**src/rtl/issue_scoreboard.sv**
```systemverilog
// Register-hazard scoreboard between decode and execute: per-register write-back countdowns,
// RAW/WAW stall generation, flush, and a saturating stall counter. Optional: SCOREBOARD_FWD_EN.
module issue_scoreboard #(
    parameter int NUM_REGS    = 8,
    parameter int REG_W       = 3,
    parameter int LAT_W       = 3,
    parameter int STALL_CNT_W = 16
) (
    input  logic                   clk,
    input  logic                   reset,
    input  logic                   dec_valid,
    input  logic [REG_W-1:0]       dec_rs1,
    input  logic [REG_W-1:0]       dec_rs2,
    input  logic [REG_W-1:0]       dec_rd,
    input  logic                   dec_use_rs1,
    input  logic                   dec_use_rs2,
    input  logic                   dec_wr_rd,
    input  logic [LAT_W-1:0]       dec_latency,
    input  logic                   flush,
    output logic                   issue,
    output logic                   stall,
    output logic [NUM_REGS-1:0]    busy_mask,
    output logic [STALL_CNT_W-1:0] stall_count
);

    logic [LAT_W-1:0] cnt [NUM_REGS];
    logic [LAT_W-1:0] eff_lat;
    logic             rs1_pend;
    logic             rs2_pend;
    logic             raw_hazard;
    logic             waw_hazard;

    // A zero latency still occupies the register for one cycle.
    assign eff_lat = (dec_latency == '0) ? LAT_W'(1) : dec_latency;

`ifdef SCOREBOARD_FWD_EN
    // A source one cycle from write-back is picked up by the forwarding path.
    assign rs1_pend = (cnt[dec_rs1] > LAT_W'(1));
    assign rs2_pend = (cnt[dec_rs2] > LAT_W'(1));
`else
    assign rs1_pend = (cnt[dec_rs1] != '0);
    assign rs2_pend = (cnt[dec_rs2] != '0);
`endif

    assign raw_hazard = (dec_use_rs1 & rs1_pend) | (dec_use_rs2 & rs2_pend);
    // The younger write must not land before an older write to the same register.
    assign waw_hazard = dec_wr_rd & (cnt[dec_rd] > eff_lat);

    assign stall = dec_valid & (raw_hazard | waw_hazard) & ~flush;
    assign issue = dec_valid & ~stall & ~flush;

    always_comb begin
        busy_mask = '0;
        for (int r = 0; r < NUM_REGS; r++) begin
            busy_mask[r] = (cnt[r] != '0);
        end
    end

    // NOTE: the countdown array is architectural state and must be cleared on reset,
    // unlike a data RAM; a stale nonzero count would stall decode forever.
    always_ff @(posedge clk or negedge reset) begin
        if (!reset) begin
            for (int r = 0; r < NUM_REGS; r++) begin
                cnt[r] <= '0;
            end
        end else if (flush) begin
            for (int r = 0; r < NUM_REGS; r++) begin
                cnt[r] <= '0;
            end
        end else begin
            for (int r = 0; r < NUM_REGS; r++) begin
                if (issue && dec_wr_rd && (dec_rd == REG_W'(r))) begin
                    cnt[r] <= eff_lat;
                end else if (cnt[r] != '0) begin
                    cnt[r] <= cnt[r] - LAT_W'(1);
                end
            end
        end
    end

    always_ff @(posedge clk or negedge reset) begin
        if (!reset) begin
            stall_count <= '0;
        end else if (dec_valid && stall && (stall_count != '1)) begin
            stall_count <= stall_count + STALL_CNT_W'(1);
        end
    end

endmodule

```
**config.mk**
```make
export PLATFORM = asap7
export DESIGN_NAME = issue_scoreboard
export DESIGN_NICKNAME = d
export VERILOG_FILES = /design/src/rtl/issue_scoreboard.sv
export SDC_FILE = /design/constraint.sdc
export NUM_CORES = 1
export LEC_CHECK = 0
export BUFFER_PORTS_ARGS = -buffer_cell BUFx2_ASAP7_75t_R
export CORE_MARGIN = 1
export CORE_UTILIZATION = 40
export CORNER = TC
export DETAILED_ROUTE_END_ITERATION = 7
export GPL_TIMING_DRIVEN = 0
export HOLD_SLACK_MARGIN = 15.0
export PLACE_DENSITY_LB_ADDON = 0.05
export REMOVE_ABC_BUFFERS = 1
export SETUP_SLACK_MARGIN = 20.0
export SLEW_MARGIN = 5
export SYNTH_ARGS = -nofsm -noshare
export SYNTH_HDL_FRONTEND = slang
export SYNTH_SLANG_ARGS = --single-unit
export TNS_END_PERCENT = 1
```
**constraint.sdc**
```tcl
# times in ps, capacitances in fF
create_clock -name clk -period 1010 [get_ports clk]
set_input_delay 202 -clock clk [delete_from_list [all_inputs] [get_ports clk]]
set_output_delay 202 -clock clk [all_outputs]
set_load 3 [all_outputs]
```
==> impl_metrics.json, run 1 <==
{
  "post-route-min-period_ps": 733.1,
  "num_rows": 38,
  "fin_worst_skew_ps": 7.213,
  "rsz0062_at_grt": "false",
  "crit_type": "input port to primary output",
  "viasPerCell": 6.745,
  "slew_headroom_pct": 41.35,
  "portBuffers": 44,
  "clkTransAtPathRegs_ps": 43,
  "start_util_pct": 41.00,
  "power_w": 0.0001157,
  "vdd_drop_max_mv": 1.136,
  "startpoint_type": "input port",
  "total_leakage_power_nw": 37.26,
  "synth.avg_cell_area_um2": 0.1286,
  "critPathBufInv": 3,
  "cpPeakStageDelay_ps": 57,
  "ff2ff_path_depth": 9,
  "grt_start_max_net_pins": 41,
  "required_ps": 808,
  "worst_hold_slack_ps": 76.61,
  "syn2layout_area_growth_pct": 13.27,
  "cts_hold_buffers": 0,
  "grt-ovfl-total": 0,
  "ys_warn_count": 1,
  "crit_family": "compound AO/OA/AOI/OAI gates",
  "synth-seq-area-share_pct": 34.77,
  "cts_tree": "built",
  "grt_pass1_wl_um": 1415,
  "grt_pass1_vias": 2987,
  "dr.pass1.iters": 3,
  "io_pins": 45,
  "wl_um": 899,
  "r2r_end": "cnt[21]",
  "final_nets": 429,
  "r2r_setup_slack_ps": 557,
  "ant_nets": 0,
  "cts_made_buffers": 5,
  "critPathLaunch": "dec_rd[0]",
  "core_area_um2": 106.4,
  "die_h_um": 12.44,
  "insertion_delay_ps": 58,
  "htreeDepth": 2,
  "place_hpwl_um": 662,
  "maxSlewViolCount": 0,
  "hp-class": "register to register",
  "tightest_slew_ps": 187.7,
  "crit_path_cell_trace": "BUFx2 -> INVx1 -> OR4x1 -> OA211x2 -> AO32x1 -> AND4x2 -> OA211x2 -> BUFx2",
  "gr-usage-all-layers_pct": 7.238,
  "worst-path-stages": 8,
  "drc": 0,
  "worstPathArrival_ps": 531,
  "dr.first_iter.drc_count": 64,
  "ctsResizeCount": 0,
  "clk_path_buf_depth": 2,
  "routed-via-count": 3285,
  "yosys.area.top_type": "DFFASRHQNx1",
  "final_util_pct": 46.44,
  "maxCapViolations": 0,
  "wl_per_cell_um": 1.846,
  "setup_viol": 0,
  "status": "finished clean",
  "synth_area_um2": 43.61,
  "clock-root-buffer": "BUFx2",
  "synth_cell_types": 32,
  "max_clock_freq_ghz": 1.364,
  "cp_slowest_cell": "OA211x2",
  "power_density_nw_per_um2": 2342,
  "worst_setup_path_end_kind": "primary output",
  "tns_ps": 0,
  "place_congestion": 0.5293,
  "dieWidth_um": 12.44,
  "ys_ff_latch": 40,
  "hold_viol": 0,
  "synth_top_area_share_pct": 34.77,
  "diodes": 0,
  "drive_gt1_share_pct": 32.60,
  "cts_setup_buffers": 0,
  "syn_inst": 339,
  "synth_area_leaders": "DFFASRHQNx1 (35%), OR3x1 (6.0%), OA21x2 (5.9%), INVx1 (5.6%), OA211x2 (5.6%)",
  "fin_crit_sh_pct": 72.59,
  "cts_sinks": 40,
  "endpoint": "stall",
  "reg2reg_from": "cnt[3]",
  "dieArea_um2": 154.8,
  "critPathMaxFanout": 17
}
worst min-delay path, delay by kind of cell (launching register included):
family / cells / cell delay, ps
flip-flops: 1 / 67
AO/OA/AOI/OAI: 1 / 19
buffers and inverters: 1 / 13
flip-flops by register name, summed over array words and instances, names as in the netlist:
name,cells
cnt,24
stall_count,16
kinds of logic after synthesis:
group                     synth area share, %
and+or+nand+nor                         29.15
AOI/OAI and AO/OA                       20.76
buffers and inverters                   10.43
DFF                                     34.77
xor gates and xnor gates                4.781
other                                  0.1003
cells in the final DEF, fill, tap and decap left out:
cell	Yosys	final
NOR3x1	4	4
OR2x2	5	5
AND4x2	1	1
OR4x2	1	1
INVx2	2	2
OR3x1	30	30
TIEHIx1	1	40
OR2x4	1	1
XNOR2x2	13	13
OR5x1	1	1
AND2x2	3	3
OR5x2	1	1
NAND3x1	8	8
OAI21x1	11	11
NAND2x1	15	15
INVx3	0	1
INVx5	0	2
OR4x1	10	10
OA21x2	25	25
AND3x2	5	5
AND3x1	21	21
NAND2x2	1	1
BUFx2	6	49
AO21x1	5	5
OA211x2	21	21
AOI21x1	12	12
AO31x2	3	3
INVx1	56	56
DFFASRHQNx1	40	40
NOR2x1	14	14
AND4x1	8	8
AO32x1	2	2
layer usage:
metal  global-route usage (%)  wire (um)  share of wire [%]
M2                      17.53        387                 43
M3                      13.73        413                 46
M4                      2.237         69                7.7
M5                      2.041         28                3.1
M6                          0          0                  0
M7                          0          0                  0
Yosys cell counts, drive strengths merged:
cell type,count
AND2,3
AND3,26
AND4,9
AO21,5
AO31,3
AO32,2
AOI21,12
BUF,19
DFFASRHQN,40
INV,58
NAND2,16
NAND3,8
NOR2,14
NOR3,4
OA21,25
OA211,21
OAI21,11
OR2,6
OR3,30
OR4,11
OR5,2
TIEHI,1
XNOR2,13
power breakdown:
| group | internal (W) | leakage [nW] | switching, W |
|---|---|---|---|
| Clock | 0.00000682 | 0.674 | 0.0000184 |
| Sequential | 0.0000409 | 6.36 | 0.00000590 |
| Combinational | 0.0000193 | 30.2 | 0.0000243 |
cell type report:
class                   count  area [um^2]
fillers                   633        56.98
multi-input cells         221        23.85
flip-flops and latches     40        15.16
repair buffers             44        3.208
inverters                  58        2.566
well taps                  76        2.216
tie cells                  40        1.750
clock buffers               5       0.3645
clock inverters             3       0.2770
worst min-delay path by stage:
stage,from,endpoint,slack [ps],depth (start not counted)
after floorplan,stall_count[12],stall_count[12],79,1
after global placement,stall_count[15],stall_count[15],77,2
after detailed placement,stall_count[15],stall_count[15],79,2
after CTS,stall_count[15],stall_count[15],77,2
after global routing,stall_count[15],stall_count[15],82,2
final,stall_count[15],stall_count[15],77,2
stage by stage:
stage	area [um^2]	std cells	setup WS, ps
6_report	49.40	487	276.9
5_1_grt	49.40	487	262.1
4_1_cts	49.40	487	276.6
3_5_place_dp	48.76	479	275.5
3_3_place_gp	48.76	479	277.7
2_1_floorplan	43.33	359	378.6
(Power assumes the default switching activity.)
==> run 2: changes to the inputs <==
--- a/config.mk
+++ b/config.mk
@@ -5,6 +5,7 @@
 export SDC_FILE = /design/constraint.sdc
 export NUM_CORES = 1
 export LEC_CHECK = 0
+export ABC_AREA = 1
 export BUFFER_PORTS_ARGS = -buffer_cell BUFx2_ASAP7_75t_R
 export CORE_MARGIN = 1
 export CORE_UTILIZATION = 40
==> constraint.sdc (replaced) <==
# times in ps, capacitances in fF
create_clock -name clk -period 690 [get_ports clk]
set_input_delay 138 -clock clk [delete_from_list [all_inputs] [get_ports clk]]
set_output_delay 138 -clock clk [all_outputs]
set_load 3 [all_outputs]
==> impl_metrics.json, run 2 <==
{
  "grt_pass1_vias": 3471,
  "critPathMaxFanout": 21,
  "critPathBufInv": 4,
  "final_util_pct": 46.91,
  "ant_nets": 0,
  "synth_top_flop_cell": "DFFASRHQNx1",
  "dieArea_um2": 179.9,
  "layout_commonest_cell": "INVx1",
  "place_hpwl_um": 797.7,
  "regMostFlops": "cnt",
  "dieWidth_um": 13.41,
  "cp_slowest_cell": "INVx2",
  "synth_comb_area_leader": "simple AND/OR/NAND/NOR gates",
  "portBuffers": 44,
  "synth_top_area_share_pct": 29.10,
  "ys_warn_count": 1,
  "synthXorXnorAreaFrac_pct": 6.156,
  "synth.avg_cell_area_um2": 0.1253,
  "final_area_um2": 58.89,
  "syn_inst": 416,
  "largest_reg_flops": 24,
  "fin_crit_sh_pct": 90.83,
  "fin_worst_skew_ps": 4.183,
  "drive_gt1_share_pct": 20.69,
  "top_regs": "cnt (24), stall_count (16)",
  "slew_headroom_pct": 40.93,
  "hp-class": "register to register",
  "cts_made_buffers": 5,
  "wl_um": 1037,
  "dr.first_iter.drc_count": 55,
  "tns_ps": 0,
  "gr-usage-all-layers_pct": 7.504,
  "fill_cells": 718,
  "dr.pass1.iters": 3,
  "clkTransAtPathRegs_ps": 27,
  "routed-via-count": 3598,
  "worstPathArrival_ps": 489,
  "core_area_um2": 125.5,
  "maxCapViolations": 0,
  "synth-compound-area-share_pct": 26.69,
  "max_clock_freq_ghz": 1.596,
  "yosys.area.top_type": "DFFASRHQNx1",
  "insertion_delay_ps": 60,
  "grt_start_max_net_pins": 41,
  "post-route-min-period_ps": 626.8,
  "synth-seq-area-share_pct": 29.10,
  "grt_pass1_wl_um": 1701,
  "dp.cells": 567,
  "final_nets": 511,
  "synth_area_leaders": "DFFASRHQNx1 (29%), OAI21x1 (12%), AOI21x1 (9.4%), NOR2x1 (8.4%), NAND2x1 (7.9%)",
  "wl_per_cell_um": 1.803,
  "r2r_setup_slack_ps": 272,
  "cpPeakStageDelay_ps": 63,
  "cts_tree": "built",
  "startpoint_type": "input port",
  "yosys.cell_count.top_type": "INVx1",
  "ys_ff_latch": 40,
  "synth_fa_ha_area_share_pct": 0,
  "layout_common_cells": "INVx1 (62), OAI21x1 (52), NOR2x1 (50), NAND2x1 (47), BUFx2 (44)",
  "crit_path_cell_trace": "BUFx2 -> INVx2 -> NOR2x1 -> OAI21x1 -> AOI21x1 -> NOR2x1 -> AOI21x1 -> OAI21x1 -> NAND3x2 -> INVx1 -> BUFx2",
  "synth_cell_types": 27,
  "instances_no_fill": 575,
  "synth_commonest_cells": "INVx1 (62), OAI21x1 (52), NOR2x1 (50)",
  "worst_setup_path_end_kind": "primary output",
  "viasPerCell": 6.257,
  "synthSimpleGateAreaFrac_pct": 29.24,
  "wl_m4_um": 71,
  "num_rows": 41,
  "diodes": 0,
  "wl_m2_um": 441,
  "setup_viol": 0,
  "crit_family": "buffers and inverters",
  "wl_m3_um": 501,
  "crit_type": "input port to primary output",
  "ctsResizeCount": 0,
  "place_congestion": 0.5561,
  "tightest_slew_ps": 189.0,
  "status": "finished clean",
  "clock-root-buffer": "BUFx4",
  "top_layer": "M5",
  "drc": 0,
  "htreeDepth": 2,
  "start_util_pct": 41.51,
  "syn2layout_area_growth_pct": 13.01,
  "power_density_nw_per_um2": 7592,
  "io_pins": 45,
  "synth_area_um2": 52.11,
  "cts_hold_buffers": 0,
  "synthArstFlopShare_pct": 100.0,
  "vdd_drop_max_mv": 1.785,
  "cts_setup_buffers": 0,
  "die_h_um": 13.41,
  "maxSlewViolCount": 0,
  "dpl_cell_area_um2": 58.10,
  "hold_viol": 0,
  "total_leakage_power_nw": 38.95,
  "rsz0062_at_grt": "false",
  "clk_path_buf_depth": 2,
  "grt-ovfl-total": 0,
  "required_ps": 552,
  "cts_sinks": 40
}
==> run 2: cell types whose count changed after synthesis, moves of 23 or more <==
cell,delta
OR3x1,-29
NAND2x1,+32
OA21x2,-23
OAI21x1,+41
NOR2x1,+36
AOI21x1,+30
==> run 2: final timing paths <==
path | start | to | cells after the start
worst max register to register | stall_count[1] | stall_count[2] | 14
max in group asynchronous | reset | cnt[10] | 1
worst max-delay path | dec_rd[0] | issue | 11
min in group asynchronous | reset | cnt[12] | 1
worst min-delay path | stall_count[6] | stall_count[6] | 1
worst min register to register | stall_count[6] | stall_count[6] | 1
==> run 2: cell type report <==
cell class	count	area (um^2)	share of cell area, %
sequential	40	15.16	25.75
timing repair buffer	46	3.558	6.041
tie	40	1.750	2.971
clock inverter	3	0.2770	0.4704
clock buffer	5	0.5103	0.8666
tap	82	2.391	4.060
inverter	65	2.887	4.902
multi-input combinational	294	32.35	54.94
==> run 2: kinds of logic after synthesis <==
logic type / after synthesis
and+or+nand+nor: 152
AOI/OAI and AO/OA: 122
buffers and inverters: 81
DFF: 40
xor gates and xnor gates: 20
other: 1
==> run 2: per-layer routing <==
metal	vias up	global-route usage, %
M7	-	0
M6	0	0
M5	0	1.863
M4	23	2.675
M3	124	14.86
M2	2011	17.28
M1	1440	-
==> run 2: metrics by stage <==
stage,hold slack [ps],setup WS (ps),power [W]
after global routing,57.72,39.71,0.0004676
after floorplan,54.88,172.7,0.0003534
after CTS,56.60,62.56,0.0004515
final,55.85,63.24,0.0004471
after global placement,56.49,48.45,0.0004061
after detailed placement,56.92,62.86,0.0004091
==> run 2: where the power goes <==
| group | total [W] | internal [W] | leakage, nW | switching, W |
|---|---|---|---|---|
| Combinational | 0.000270 | 0.000118 | 31.8 | 0.000152 |
| Sequential | 0.000135 | 0.0000960 | 6.22 | 0.0000388 |
| Clock | 0.0000426 | 0.0000155 | 0.929 | 0.0000271 |
